==> config.mk <==
export PLATFORM = asap7
export DESIGN_NAME = spi_tx_sequencer_flat
export DESIGN_NICKNAME = d
export VERILOG_FILES = /design/src/rtl/spi_seq_pkg.sv /design/src/rtl/spi_tx_sequencer_if.sv /design/src/rtl/sync_fifo.sv /design/src/rtl/spi_tx_sequencer.sv /design/src/flat_wrapper.sv
export SDC_FILE = /design/constraint.sdc
export NUM_CORES = 1
export LEC_CHECK = 0
export BUFFER_PORTS_ARGS = -buffer_cell BUFx2_ASAP7_75t_R
export CAP_MARGIN = 20
export CELL_PAD_IN_SITES_DETAIL_PLACEMENT = 1
export CELL_PAD_IN_SITES_GLOBAL_PLACEMENT = 1
export CORE_ASPECT_RATIO = 0.8
export CORE_UTILIZATION = 25
export CORNER = BC
export DETAILED_ROUTE_END_ITERATION = 8
export GPL_ROUTABILITY_DRIVEN = 0
export GPL_TIMING_DRIVEN = 0
export MAX_ROUTING_LAYER = M5
export PLACE_DENSITY = 0.55
export REMOVE_ABC_BUFFERS = 1
export SLEW_MARGIN = 20
export SYNTH_ARGS = -nofsm -noshare
export SYNTH_HDL_FRONTEND = slang
export SYNTH_SLANG_ARGS = --single-unit
==> constraint.sdc <==
# times in ps, capacitances in fF
create_clock -name clk -period 470 [get_ports clk]
set_input_delay 94 -clock clk [delete_from_list [all_inputs] [get_ports clk]]
set_output_delay 94 -clock clk [all_outputs]
set_load 2 [all_outputs]
==> src/rtl/spi_seq_pkg.sv <==
// Shared types for the SPI transmit sequencer: FSM states, slave register offsets
// and the FIFO entry layout.
package spi_seq_pkg;

  typedef enum logic [1:0] {
    IDLE,
    POLL,
    WRITE,
    ADVANCE
  } state_t;

  localparam logic [3:0] OFF_TXDATA = 4'h0;
  localparam logic [3:0] OFF_STATUS = 4'h4;
  localparam logic [3:0] OFF_CTRL   = 4'h8;
  localparam logic [3:0] OFF_REPEAT = 4'hC;

  typedef struct packed {
    logic [15:0] count;
    logic        dc;
    logic [7:0]  byte_val;
  } tx_entry_t;

endpackage

==> src/rtl/spi_tx_sequencer_if.sv <==
// Simple memory-bus port: master drives address/strobes/write data,
// slave returns read data and ready.
interface spi_tx_sequencer_if;
  logic [31:0] address;
  logic        sel;
  logic        read;
  logic [31:0] read_value;
  logic [3:0]  write_mask;
  logic [31:0] write_value;
  logic        ready;

  modport master (output address, sel, read, write_mask, write_value,
                  input  read_value, ready);
  modport slave  (input  address, sel, read, write_mask, write_value,
                  output read_value, ready);
endinterface

==> src/rtl/sync_fifo.sv <==
// Single-clock FIFO with synchronous flush; callers never push when full
// or pop when empty.
module sync_fifo #(
  parameter int unsigned WIDTH = 8,
  parameter int unsigned DEPTH = 16
) (
  input  logic                     clk,
  input  logic                     reset,
  input  logic                     push,
  input  logic                     pop,
  input  logic                     flush,
  input  logic [WIDTH-1:0]         wdata,
  output logic [WIDTH-1:0]         rdata,
  output logic                     full,
  output logic                     empty,
  output logic [$clog2(DEPTH):0]   count
);
  localparam int unsigned AW = $clog2(DEPTH);

  logic [WIDTH-1:0] mem_q [DEPTH];
  logic [AW-1:0]    wr_ptr_q, wr_ptr_d, rd_ptr_q, rd_ptr_d;
  logic [AW:0]      count_q, count_d;

  always_comb begin
    wr_ptr_d = wr_ptr_q;
    rd_ptr_d = rd_ptr_q;
    count_d  = count_q;
    if (flush) begin
      wr_ptr_d = '0;
      rd_ptr_d = '0;
      count_d  = '0;
    end else begin
      if (push) wr_ptr_d = wr_ptr_q + 1'b1;
      if (pop)  rd_ptr_d = rd_ptr_q + 1'b1;
      if (push && !pop)      count_d = count_q + 1'b1;
      else if (pop && !push) count_d = count_q - 1'b1;
    end
  end

  always_ff @(posedge clk) begin
    if (reset) begin
      wr_ptr_q <= '0;
      rd_ptr_q <= '0;
      count_q  <= '0;
    end else begin
      wr_ptr_q <= wr_ptr_d;
      rd_ptr_q <= rd_ptr_d;
      count_q  <= count_d;
    end
  end

  always_ff @(posedge clk) begin
    if (push && !flush) mem_q[wr_ptr_q] <= wdata;
  end

  assign rdata = mem_q[rd_ptr_q];
  assign full  = (count_q == (AW+1)'(DEPTH));
  assign empty = (count_q == '0);
  assign count = count_q;
endmodule

==> src/rtl/spi_tx_sequencer.sv <==
// SPI transmit sequencer: CPU queues LCD bytes and run-length fills; an FSM drains
// them by polling the SPI controller's busy flag and writing each byte to it.
module spi_tx_sequencer
  import spi_seq_pkg::*;
#(
  parameter int unsigned DEPTH        = 16,
  parameter logic [31:0] SPI_BASE     = 32'h0004_1000,
  parameter logic [3:0]  SPI_DATA_OFF = 4'h0,
  parameter logic [3:0]  SPI_STAT_OFF = 4'h4
) (
  input  logic               clk,
  input  logic               reset,
  spi_tx_sequencer_if.slave  cpu,
  spi_tx_sequencer_if.master spi,
  output logic               irq_out
);
  localparam int unsigned CW = $clog2(DEPTH) + 1;

  tx_entry_t     head, push_entry;
  logic          fifo_push, fifo_pop, fifo_full, fifo_empty;
  logic [CW-1:0] fifo_count;
  logic [3:0]    off;
  logic          cpu_wr, push_req, flush_now, unused_bits;

  state_t      state_q, state_d;
  logic        enable_q, enable_d, irqen_q, irqen_d, ovf_q, ovf_d;
  logic        partial_q, partial_d, abort_q, abort_d;
  logic [15:0] cur_count_q, cur_count_d;
  logic [7:0]  cur_byte_q, cur_byte_d;
  logic        cur_dc_q, cur_dc_d;
  logic        sel_q, sel_d, rd_q, rd_d;
  logic [3:0]  mask_q, mask_d;
  logic [31:0] addr_q, addr_d, wval_q, wval_d;

  assign off         = cpu.address[3:0];
  assign cpu_wr      = cpu.sel & (cpu.write_mask != 4'h0);
  assign flush_now   = cpu_wr & (off == OFF_CTRL) & cpu.write_value[1];
  assign cpu.ready   = cpu.sel;
  assign unused_bits = ^{cpu.address[31:4], cpu.read, cpu.write_value[15:9], spi.read_value[31:1]};

  always_comb begin
    push_entry = '{count: 16'd1, dc: cpu.write_value[8], byte_val: cpu.write_value[7:0]};
    push_req   = 1'b0;
    if (cpu_wr && off == OFF_TXDATA) push_req = 1'b1;
    if (cpu_wr && off == OFF_REPEAT) begin
      push_entry.count = cpu.write_value[31:16];
      push_req         = (cpu.write_value[31:16] != 16'd0);
    end
  end
  // Full is judged on pre-edge state, so a same-cycle pop never rescues a push.
  assign fifo_push = push_req & ~fifo_full;

  always_comb begin
    cpu.read_value = '0;
    if (cpu.sel) begin
      case (off)
        OFF_STATUS: cpu.read_value = {16'h0, 8'(fifo_count), 4'h0, ovf_q,
                                      state_q != IDLE, fifo_full, fifo_empty};
        OFF_CTRL:   cpu.read_value = {29'h0, irqen_q, 1'b0, enable_q};
        default:    cpu.read_value = '0;
      endcase
    end
  end

  always_comb begin
    enable_d = enable_q;
    irqen_d  = irqen_q;
    ovf_d    = ovf_q;
    if (cpu_wr && off == OFF_CTRL) begin
      enable_d = cpu.write_value[0];
      irqen_d  = cpu.write_value[2];
    end
    if (cpu_wr && off == OFF_STATUS && cpu.write_value[3]) ovf_d = 1'b0;
    if (push_req && fifo_full) ovf_d = 1'b1;
    if (flush_now) ovf_d = 1'b0;
  end

  always_comb begin
    state_d     = state_q;
    cur_count_d = cur_count_q;
    cur_byte_d  = cur_byte_q;
    cur_dc_d    = cur_dc_q;
    partial_d   = partial_q;
    fifo_pop    = 1'b0;
    case (state_q)
      IDLE: begin
        if (enable_q && !flush_now && (partial_q || !fifo_empty)) begin
          if (!partial_q) begin
            cur_count_d = head.count;
            cur_byte_d  = head.byte_val;
            cur_dc_d    = head.dc;
            partial_d   = 1'b1;
          end
          state_d = POLL;
        end
      end
      POLL: begin
        if (spi.ready) begin
          if (abort_q || flush_now)  state_d = IDLE;
          else if (!spi.read_value[0]) state_d = WRITE;
        end
      end
      WRITE: begin
        if (spi.ready) state_d = (abort_q || flush_now) ? IDLE : ADVANCE;
      end
      ADVANCE: begin
        if (abort_q || flush_now) begin
          state_d = IDLE;
        end else begin
          cur_count_d = cur_count_q - 16'd1;
          if (cur_count_d == 16'd0) begin
            fifo_pop  = 1'b1;
            partial_d = 1'b0;
            state_d   = IDLE;
          end else begin
            state_d = enable_q ? POLL : IDLE;
          end
        end
      end
      default: state_d = IDLE;
    endcase
    if (flush_now) partial_d = 1'b0;
    // A flush that lands mid-transaction is remembered until that transaction completes.
    abort_d = (abort_q | flush_now) & (state_d != IDLE);
  end

  always_comb begin
    sel_d  = 1'b0;
    rd_d   = 1'b0;
    mask_d = 4'h0;
    addr_d = '0;
    wval_d = '0;
    if (state_d == POLL) begin
      sel_d  = 1'b1;
      rd_d   = 1'b1;
      addr_d = SPI_BASE + 32'(SPI_STAT_OFF);
    end else if (state_d == WRITE) begin
      sel_d  = 1'b1;
      mask_d = 4'hF;
      addr_d = SPI_BASE + 32'(SPI_DATA_OFF);
      wval_d = {23'h0, cur_dc_d, cur_byte_d};
    end
  end

  always_ff @(posedge clk) begin
    if (reset) begin
      state_q     <= IDLE;
      enable_q    <= 1'b0;
      irqen_q     <= 1'b0;
      ovf_q       <= 1'b0;
      partial_q   <= 1'b0;
      abort_q     <= 1'b0;
      cur_count_q <= '0;
      cur_byte_q  <= '0;
      cur_dc_q    <= 1'b0;
      sel_q       <= 1'b0;
      rd_q        <= 1'b0;
      mask_q      <= '0;
      addr_q      <= '0;
      wval_q      <= '0;
    end else begin
      state_q     <= state_d;
      enable_q    <= enable_d;
      irqen_q     <= irqen_d;
      ovf_q       <= ovf_d;
      partial_q   <= partial_d;
      abort_q     <= abort_d;
      cur_count_q <= cur_count_d;
      cur_byte_q  <= cur_byte_d;
      cur_dc_q    <= cur_dc_d;
      sel_q       <= sel_d;
      rd_q        <= rd_d;
      mask_q      <= mask_d;
      addr_q      <= addr_d;
      wval_q      <= wval_d;
    end
  end

  assign spi.sel         = sel_q;
  assign spi.read        = rd_q;
  assign spi.write_mask  = mask_q;
  assign spi.address     = addr_q;
  assign spi.write_value = wval_q;
  assign irq_out         = fifo_empty & (state_q == IDLE) & irqen_q;

  sync_fifo #(.WIDTH($bits(tx_entry_t)), .DEPTH(DEPTH)) u_fifo (
    .clk   (clk),
    .reset (reset),
    .push  (fifo_push),
    .pop   (fifo_pop),
    .flush (flush_now),
    .wdata (push_entry),
    .rdata (head),
    .full  (fifo_full),
    .empty (fifo_empty),
    .count (fifo_count)
  );
endmodule

==> src/flat_wrapper.sv <==
// flat-port wrapper written by rule: the top's interface ports become plain ports
module spi_tx_sequencer_flat import spi_seq_pkg::*;
#(
  parameter int unsigned DEPTH        = 16,
  parameter logic [31:0] SPI_BASE     = 32'h0004_1000,
  parameter logic [3:0]  SPI_DATA_OFF = 4'h0,
  parameter logic [3:0]  SPI_STAT_OFF = 4'h4
)
  (clk, reset, irq_out, cpu_address, cpu_sel, cpu_read, cpu_write_mask, cpu_write_value, cpu_read_value, cpu_ready, spi_address, spi_sel, spi_read, spi_write_mask, spi_write_value, spi_read_value, spi_ready);
  spi_tx_sequencer_if cpu_i ();
  spi_tx_sequencer_if spi_i ();
  input  logic clk;
  input  logic reset;
  output logic irq_out;
  input wire logic [$bits(cpu_i.address)-1:0] cpu_address;
  input wire logic [$bits(cpu_i.sel)-1:0] cpu_sel;
  input wire logic [$bits(cpu_i.read)-1:0] cpu_read;
  input wire logic [$bits(cpu_i.write_mask)-1:0] cpu_write_mask;
  input wire logic [$bits(cpu_i.write_value)-1:0] cpu_write_value;
  output wire logic [$bits(cpu_i.read_value)-1:0] cpu_read_value;
  output wire logic [$bits(cpu_i.ready)-1:0] cpu_ready;
  output wire logic [$bits(spi_i.address)-1:0] spi_address;
  output wire logic [$bits(spi_i.sel)-1:0] spi_sel;
  output wire logic [$bits(spi_i.read)-1:0] spi_read;
  output wire logic [$bits(spi_i.write_mask)-1:0] spi_write_mask;
  output wire logic [$bits(spi_i.write_value)-1:0] spi_write_value;
  input wire logic [$bits(spi_i.read_value)-1:0] spi_read_value;
  input wire logic [$bits(spi_i.ready)-1:0] spi_ready;
  assign cpu_i.address = cpu_address;
  assign cpu_i.sel = cpu_sel;
  assign cpu_i.read = cpu_read;
  assign cpu_i.write_mask = cpu_write_mask;
  assign cpu_i.write_value = cpu_write_value;
  assign cpu_read_value = cpu_i.read_value;
  assign cpu_ready = cpu_i.ready;
  assign spi_address = spi_i.address;
  assign spi_sel = spi_i.sel;
  assign spi_read = spi_i.read;
  assign spi_write_mask = spi_i.write_mask;
  assign spi_write_value = spi_i.write_value;
  assign spi_i.read_value = spi_read_value;
  assign spi_i.ready = spi_ready;
  spi_tx_sequencer #(.DEPTH(DEPTH), .SPI_BASE(SPI_BASE), .SPI_DATA_OFF(SPI_DATA_OFF), .SPI_STAT_OFF(SPI_STAT_OFF)) u_core (.clk(clk), .reset(reset), .cpu(cpu_i), .spi(spi_i), .irq_out(irq_out));
endmodule
==> flow_summary.yaml, run 1 <==
pwr:
  leakage_uw: 0.251
  vdd_drop_max_v: 0.00352
  finalPower_uw: 3010
  powerDensity_mw_per_mm2: 8840
cts:
  htree_num_levels: 1
  postCtsSetupRepairBufs: 0
  cts_resized: 0
  clk_pin_slew_worst_paths_ps: 14
  ctsRootBufferMaster: "BUFx8"
  cts_num_sinks: 461
  clock_latency_ps: 81
  ctsHoldBuffers: 0
  cts_buffers: 27
  tritoncts: "built"
  clock_path_buffers: 3
critical_path:
  worstSetupEndpointType: "flop"
  start_kind: "flop"
  crit_arrival_ps: 508
  crit_type: "flop to flop"
  worst_ep_required_time_ps: 541
  cp_max_fo: 48
yosys:
  synth_top_area_frac: 0.412
  synth.most_common_cell: "DFFHQNx1"
  synthCells: 2653
  yosys-top-cells-count: "DFFHQNx1 (461), AO21x1 (321), NAND2x1 (305)"
  ys_ff_latch: 461
  yosys_warnings: 1
  async_flop_share: 0
  synth.area.top_cells: "DFFHQNx1 (41%), AO21x1 (8.6%), NAND2x1 (8.2%)"
  synth_area_um2: 326
  synth.distinct_cells: 40
  yosys.area.top_type: "DFFHQNx1"
  avgSynthCellArea_um2: 0.123
  synth_ff_type: "DFFHQNx1"
  yosysSeqAreaShare: 0.412
run_status:
  run_status: "completed"
global_routing:
  grt_pass1_vias: 21300
  grt_first_pass_wirelength_mm: 12.6
  overflow: 0
  grt_usage: 0.0903
  grt_max_degree: 51
route:
  wl_per_cell_um: 3.01
  drt_iter0_markers: 440
  drt_pass1_iterations: 4
  postRouteAntennaNets: 0
  vias_per_cell: 7.72
  vias: 22200
  wl_mm: 8.67
  drc: 0
finish:
  stdcell_area_um2: 341
  drive_gt1_frac: 0.290
  n_fill_cell: 6463
  syn_to_final_growth_pct: 4.45
  nets: 2666
  antenna-diode-count: 0
  utilization: 0.263
timing:
  relSlewSlack: 0.281
  min_period_ps: 437
  fmax_mhz: 2290
  finalHoldViolCount: 0
  fin_skew_ps: 8.84
  tightest_slew_ps: 230
  rsz0062_at_grt: "false"
  tns_ps: 0
  fin_crit_sh: 0.929
  holdWs_ps: 30.1
  final_max_slew_viol_count: 0
  setup_viol: 0
die:
  placementRows: 119
  die-area_mm2: 0.00145
  core-area_mm2: 0.00130
  die_w_um: 42.4
  die_h_um: 34.3
  ios: 209
  start_util: 0.252
placed_design:
  hpwlAfterDp_mm: 5.32
  port_buffers: 66
  placed_area_um2: 329
flow_run:
  cap_viol_max_count: 0
min_path:
  hp-class: "input pin to flop"
## placed cells by master (no fill, tap or decap), types with 4 or more instances in the layout
cell	netlist	routed
OAI21x1	18	18
OR3x1	95	94
BUFx16f	0	49
AND2x2	163	163
XNOR2x2	10	10
BUFx4f	7	4
INVx1	227	223
NAND2x1	305	305
INVx2	0	4
OR2x2	11	11
INVx3	0	4
OR5x1	4	4
AND4x1	11	9
AO21x1	321	321
OA211x2	194	194
OR3x2	3	4
BUFx2	245	68
AOI21x1	17	17
NOR2x2	4	5
OR4x1	12	11
NOR2x1	203	202
AO21x2	16	16
AND3x2	3	4
TIELOx1	1	75
AND3x1	80	79
OA21x2	177	177
AO32x1	5	5
DFFHQNx1	461	457
XOR2x2	5	5
## worst paths after layout
path,slack [ps],start,end,depth (start not counted)
worst max-delay path,33,flop,u_core.cur_count_q[7]$_SDFFE_PP0P_,11
worst min-delay path,30,reset,u_core.state_q[1]$_SDFF_PP0_,2
worst max register to register,33,flop,u_core.cur_count_q[7]$_SDFFE_PP0P_,11
worst min register to register,44,u_core.cur_byte_q[3]$_SDFF_PP0_,u_core.spi.write_value[3]$_SDFF_PP0_,2
## through the flow
stage                     instances  setup slack, ps
after floorplan                2439             -775
after global placement         2803            -1417
after detailed placement       2829             2.55
after CTS                      2876             53.9
after global routing           2876             18.7
final                          2876             33.5
## critical path: stages (launching register included)
cell and delay, ps:
DFFHQNx3 77, BUFx16f 29, BUFx16f 28, BUFx16f 22, INVx2 42, BUFx16f 31, OA211x2 40, OR3x1 23
AND3x1 14, OR3x1 25, AO21x1 18, OA211x2 25
## flip-flops by register name, indices dropped and copies added (netlist names), named ones only
name / cells
u_core.u_fifo.mem_q: 400
u_core.cur_count_q: 16
u_core.spi.write_value: 9
u_core.cur_byte_q: 8
u_core.u_fifo.count: 5
u_core.u_fifo.rd_ptr_q: 4
u_core.u_fifo.wr_ptr_q: 4
u_core.spi.address: 2
u_core.state_q: 2
u_core.abort_q: 1
u_core.cur_dc_q: 1
u_core.enable_q: 1
u_core.irqen_q: 1
u_core.ovf_q: 1
u_core.partial_q: 1
u_core.spi.write_mask: 1
## per-layer routing
layer | routed length (um) | up-vias | global-route usage
M1 | - | 8414 | -
M2 | 3700 | 12900 | 0.162
M3 | 4420 | 757 | 0.153
M4 | 358 | 168 | 0.00945
M5 | 192 | 0 | 0.00956
M6 | 0 | 0 | -
M7 | 0 | - | -
## cell families (layout without fill, tap and decap cells)
kind of cell,Yosys count,after routing,share of synthesized area
buffers and inverters,515,366,0.0994
adder cells (fa/ha/maj),1,1,0.000625
XOR/XNOR,15,15,0.00737
other,1,75,0.000134
flip-flops,461,461,0.412
AND/OR/NAND/NOR,905,905,0.247
AO/OA/AOI/OAI,755,755,0.233
## power by group
part | leakage (uW) | switching (uW) | internal (uW)
clock network | 0.0113 | 573 | 654
logic | 0.175 | 94.5 | 120
registers | 0.0649 | 31.2 | 1540
total | 0.251 | 699 | 2310
## cell type report
type | count | area, um^2 | area share
clock buffers | 38 | 10.6 | 0.0311
well taps | 298 | 8.69 | 0.0255
tie cells | 75 | 3.28 | 0.00962
repair buffers | 92 | 13.1 | 0.0384
clock inverters | 9 | 1.14 | 0.00334
flip-flops and latches | 461 | 135 | 0.395
inverters | 227 | 9.99 | 0.0293
multi-input cells | 1676 | 160 | 0.468
(Power assumes the default switching activity.)
==> run 2: changes to the inputs <==
--- a/config.mk
+++ b/config.mk
@@ -5,6 +5,7 @@
 export SDC_FILE = /design/constraint.sdc
 export NUM_CORES = 1
 export LEC_CHECK = 0
+export ABC_AREA = 1
 export BUFFER_PORTS_ARGS = -buffer_cell BUFx2_ASAP7_75t_R
 export CAP_MARGIN = 20
 export CELL_PAD_IN_SITES_DETAIL_PLACEMENT = 1
@@ -16,7 +17,7 @@
 export GPL_ROUTABILITY_DRIVEN = 0
 export GPL_TIMING_DRIVEN = 0
 export MAX_ROUTING_LAYER = M5
-export PLACE_DENSITY = 0.55
+export PLACE_DENSITY = 0.54
 export REMOVE_ABC_BUFFERS = 1
 export SLEW_MARGIN = 20
 export SYNTH_ARGS = -nofsm -noshare
==> run 2 against run 1 <==
Non-clock buffer count increased by 11; clock skew increased by 1.0 ps; combinational power decreased by 7%; sequential power about the same; maximum frequency increased by 3.7%; cell count decreased by 3.1%; via count decreased by 3.5%; critical endpoint is now u_core.cur_count_q[3]$_SDFFE_PP0P_.
==> flow_summary.yaml, run 2 <==
run_status:
  run_status: "completed"
yosys:
  synth.most_common_cell: "AO21x1"
  synth_area_um2: 324
  synth_ff_type: "DFFHQNx1"
  yosysSeqAreaShare: 0.415
  synth_top_area_frac: 0.415
  yosys.area.top_type: "DFFHQNx1"
  async_flop_share: 0
  synth.area.top_cells: "DFFHQNx1 (41%), AO21x1 (13%), OA21x2 (13%)"
  synthCells: 2550
  yosys_warnings: 1
  avgSynthCellArea_um2: 0.127
  ys_ff_latch: 461
  synth.distinct_cells: 40
  yosys-top-cells-count: "AO21x1 (497), DFFHQNx1 (461), NAND2x1 (409)"
global_routing:
  grt_max_degree: 52
  grt_usage: 0.0879
  overflow: 0
  grt_first_pass_wirelength_mm: 12.3
  grt_pass1_vias: 20800
cts:
  htree_num_levels: 1
  clock_latency_ps: 78
  clock_path_buffers: 3
  clk_pin_slew_worst_paths_ps: 17
  tritoncts: "built"
  cts_buffers: 26
  ctsRootBufferMaster: "BUFx8"
  cts_num_sinks: 461
pwr:
  finalPower_uw: 2970
  powerDensity_mw_per_mm2: 8690
  leakage_uw: 0.256
  vdd_drop_max_v: 0.00325
route:
  postRouteAntennaNets: 0
  wl_mm: 8.39
  vias_per_cell: 7.70
  drt_iter0_markers: 383
  vias: 21400
  wl_per_cell_um: 3.01
  drc: 0
  drt_pass1_iterations: 4
die:
  die_h_um: 34.2
  placementRows: 119
  core-area_mm2: 0.00129
  die_w_um: 42.3
  die-area_mm2: 0.00145
  ios: 209
  start_util: 0.251
critical_path:
  crit_type: "flop to flop"
  cpLargestDelayFamily: "buffers and inverters"
  path_cells: "BUFx16f, INVx3, BUFx16f, BUFx16f, OA21x2, AO221x1, OA211x2, OA21x2, AO21x1, OA21x2"
  crit_arrival_ps: 488
  start_kind: "flop"
  path_buf_inv: 4
  cpMaxStageDelayCell: "DFFHQNx3"
  cp_max_fo: 46
  slowest_delay_ps: 87
  worstSetupEndpointType: "flop"
  worst_ep_required_time_ps: 537
finish:
  n_fill_cell: 6329
  utilization: 0.265
  top_register: "u_core.u_fifo.mem_q"
  final_cells: 2786
  drive_gt1_frac: 0.268
  stdcell_area_um2: 342
  nets: 2574
  final_cell_mix: "AO21x1 (497), DFFHQNx1 (457), OA21x2 (403)"
  largest_register_ffs: 400
  antenna-diode-count: 0
  syn_to_final_growth_pct: 5.51
  final_common_cell: "AO21x1"
placed_design:
  dp_slack_ps: -13.7
  hpwlAfterDp_mm: 5.23
  port_buffers: 66
  placed_area_um2: 329
  dp.cells: 2734
timing:
  finalHoldViolCount: 0
  final_max_slew_viol_count: 0
  min_period_ps: 421
  relSlewSlack: 0.240
  fin_crit_sh: 0.896
  tightest_slew_ps: 243
  setup_ws_ps: 49.0
  setup_viol: 0
  rsz0062_at_grt: "false"
  fmax_mhz: 2380
  fin_skew_ps: 9.88
min_path:
  hp-class: "flop to flop"
flow_run:
  cap_viol_max_count: 0
run 2: metal layers:
| layer | up-vias | share of wire | global-route usage | wire (um) |
|---|---|---|---|---|
| M2 | 12300 | 0.43 | 0.157 | 3590 |
| M5 | 0 | 0.026 | 0.0109 | 219 |
| M3 | 762 | 0.50 | 0.148 | 4230 |
| M7 | - | 0 | - | 0 |
| M1 | 8195 | - | - | - |
| M6 | 0 | 0 | - | 0 |
| M4 | 174 | 0.041 | 0.00881 | 340 |
run 2: timing repair:
item                       in CTS  in global routing
setup endpoints to repair       0                  1
hold buffers                    0                  0
setup buffers                   0                  0
resized for setup               0                  1
run 2: power breakdown:
part | internal [uW] | switching, uW | leakage, uW
clock | 667 | 561 | 0.0114
combinational | 105 | 95.4 | 0.183
sequential | 1520 | 20.8 | 0.0614
run 2: stage by stage:
stage	hold slack (ps)	TNS [ps]
3_3_place_gp	44.1	-72232
5_1_grt	42.8	0
6_report	44.6	0
2_1_floorplan	43.3	-29476
3_5_place_dp	44.2	-213
4_1_cts	40.6	0
run 2: cell type report:
cell class | count | area [um^2] | share of cell area
Sequential cell | 461 | 135 | 0.393
Inverter | 115 | 5.35 | 0.0156
Tap cell | 298 | 8.69 | 0.0254
Clock buffer | 40 | 10.9 | 0.0319
Clock inverter | 8 | 0.948 | 0.00277
Timing Repair Buffer | 103 | 16.4 | 0.0478
Tie cell | 75 | 3.28 | 0.00959
Multi-Input combinational cell | 1686 | 162 | 0.474
run 2: worst paths after layout:
kind         slack, ps                                start                                  end  depth (start not counted)
max                 49                                 flop   u_core.cur_count_q[3]$_SDFFE_PP0P_                         10
min                 45  u_core.u_fifo.mem_q[3][5]$_DFFE_PP_  u_core.u_fifo.mem_q[3][5]$_DFFE_PP_                          2
max reg2reg         49                                 flop   u_core.cur_count_q[3]$_SDFFE_PP0P_                         10
min reg2reg         45  u_core.u_fifo.mem_q[3][5]$_DFFE_PP_  u_core.u_fifo.mem_q[3][5]$_DFFE_PP_                          2
run 2: worst register-to-register path, stage by stage (launching register included):
cell and delay (ps):
DFFHQNx3 87, BUFx16f 34, INVx3 45, BUFx16f 32, BUFx16f 54, OA21x2 61
AO221x1 22, OA211x2 27, OA21x2 18, AO21x1 16, OA21x2 17
run 2: kinds of logic after synthesis:
group	after synthesis	share of synthesized area
AOI/OAI and AO/OA	1003	0.300
xor gates and xnor gates	5	0.00247
adders and majority gates	1	0.000630
buffers and inverters	402	0.0868
DFF	461	0.415
other	1	0.000135
and+or+nand+nor	677	0.195
==> run 3: changes to the inputs <==
==> constraint.sdc (replaced) <==
# times in ps, capacitances in fF
create_clock -name clk -period 520 [get_ports clk]
set_input_delay 104 -clock clk [delete_from_list [all_inputs] [get_ports clk]]
set_output_delay 104 -clock clk [all_outputs]
set_load 2 [all_outputs]
==> run 3 against run 2 <==
Clock power decreased by 9.8%; maximum frequency decreased by 6.5%; via count about the same; non-clock buffer count unchanged; flip-flop and latch count unchanged; first-iteration DRC count increased by 1.0%; worst hold slack about the same; die area unchanged; final area about the same; highest routed layer unchanged.
==> flow_summary.yaml, run 3 (synthesized netlist as in run 2, its figures left out) <==
global_routing:
  overflow: 0
  grt_pass1_vias: 20800
  grt_first_pass_wirelength_mm: 12.3
  grt_usage: 0.0879
  grt_max_degree: 52
critical_path:
  cp_max_fo: 22
  crit_type: "flop to flop"
  worstSetupEndpointType: "flop"
  cpMaxStageDelayCell: "INVx1"
  start_kind: "flop"
  crit_arrival_ps: 516
  worst_ep_required_time_ps: 586
  path_cells: "NOR2x1, INVx1, NOR2x2, NAND3x1, OAI21x1, FAx1, INVx1, NOR2x2, INVx1, AOI21x1, OAI21x1, NOR2x2"
  slowest_delay_ps: 108
pwr:
  vdd_drop_max_v: 0.00294
  clockPowerShare: 0.413
  pwr-share-comb: 0.067
  seqPwrFrac: 0.519
  powerDensity_mw_per_mm2: 7850
  p_switching_uw: 612
  p_int_uw: 2070
  switching_share: 0.228
  leakage_uw: 0.256
timing:
  finalHoldViolCount: 0
  fmax_mhz: 2220
  fin_crit_sh: 0.866
  holdWs_ps: 44.6
  rsz0062_at_grt: "false"
  relSlewSlack: 0.240
  fin_skew_ps: 9.88
  setup_viol: 0
  tightest_slew_ps: 243
  setup_ws_ps: 69.5
  min_period_ps: 451
  final_max_slew_viol_count: 0
route:
  drc: 0
  wl_per_cell_um: 3.01
  drt_pass1_iterations: 4
  wl_m3_mm: 4.23
  wl_mm: 8.39
  vias_per_cell: 7.70
  wl_m4_um: 339
  postRouteAntennaNets: 0
  wl_m2_mm: 3.59
  vias: 21400
  drt_iter0_markers: 387
finish:
  final_cell_mix: "AO21x1 (497), DFFHQNx1 (457), OA21x2 (403)"
  largest_register_ffs: 400
  n_fill_cell: 6330
  nets: 2574
  top_register: "u_core.u_fifo.mem_q"
  drive_gt1_frac: 0.267
  stdcell_area_um2: 342
  final_common_cell: "AO21x1"
  antenna-diode-count: 0
  syn_to_final_growth_pct: 5.50
cts:
  cts_num_sinks: 461
  ctsRootBufferMaster: "BUFx8"
  cts_buffers: 26
  clock_latency_ps: 78
  ctsHoldBuffers: 0
  htree_num_levels: 1
  clk_pin_slew_worst_paths_ps: 18
  cts_resized: 0
  postCtsSetupRepairBufs: 0
  clock_path_buffers: 3
  tritoncts: "built"
placed_design:
  port_buffers: 66
  placed_area_um2: 329
  hpwlAfterDp_mm: 5.23
  dp_slack_ps: 26.3
flow_run:
  cap_viol_max_count: 0
run_status:
  run_status: "completed"
die:
  placementRows: 119
  ios: 209
  die_h_um: 34.2
  start_util: 0.251
  die-area_mm2: 0.00145
  die_w_um: 42.3
  core-area_mm2: 0.00129
min_path:
  hp-class: "flop to flop"
run 3: cell count changes in the layout (fill, tap and decap cells not counted):
cell	change
INVx2	-1
INVx1	+1
run 3: area by class of cell:
cell class,instances,area (um^2),area share
repair buffers,103,16.4,0.0478
well taps,298,8.69,0.0254
inverters,115,5.34,0.0156
clock inverters,8,0.948,0.00277
flip-flops and latches,461,135,0.393
multi-input cells,1686,162,0.474
tie cells,75,3.28,0.00959
clock buffers,40,10.9,0.0319
run 3: power by group through the flow:
stage / sequential, uW / clock, uW / combinational (uW)
after floorplan: 1440 / 0 / 147
after global placement: 1440 / 0 / 178
after detailed placement: 1440 / 0 / 181
after CTS: 1400 / 1130 / 182
after global routing: 1390 / 1160 / 190
final: 1390 / 1110 / 181
run 3: path summary, 6_finish.rpt:
path | slack (ps) | from | cells after the start | to
worst max register to register | 69 | u_core.state_q[0]$_SDFF_PP0_ | 12 | u_core.u_fifo.count[3]$_SDFFE_PP0P_
worst max-delay path | 69 | u_core.state_q[0]$_SDFF_PP0_ | 12 | u_core.u_fifo.count[3]$_SDFFE_PP0P_
worst min register to register | 45 | u_core.u_fifo.mem_q[3][5]$_DFFE_PP_ | 2 | u_core.u_fifo.mem_q[3][5]$_DFFE_PP_
worst min-delay path | 45 | u_core.u_fifo.mem_q[3][5]$_DFFE_PP_ | 2 | u_core.u_fifo.mem_q[3][5]$_DFFE_PP_
run 3: critical path, delay by kind of cell (launching register included):
| kind | cells | cell delay (ps) |
|---|---|---|
| buf+inv | 3 | 142 |
| flops | 1 | 48 |
| compound gates | 3 | 53 |
| fa+ha+maj | 1 | 53 |
| simple gates | 5 | 123 |
run 3: layer usage:
layer,track usage,up-vias,part of all wire
M1,-,8195,-
M5,0.0109,0,0.026
M2,0.157,12300,0.43
M4,0.00881,174,0.040
M6,-,0,0
M3,0.148,761,0.50
M7,-,-,0
run 3: metrics by stage:
| stage | power (uW) | setup TNS, ps | utilization | cells |
|---|---|---|---|---|
| after detailed placement | 1620 | 0 | 0.254 | 2734 |
| after global placement | 1620 | -61898 | 0.246 | 2701 |
| after floorplan | 1590 | -27776 | - | 2337 |
| final | 2690 | 0 | 0.265 | 2786 |
| after global routing | 2750 | 0 | 0.265 | 2786 |
| after CTS | 2700 | 0 | 0.264 | 2782 |
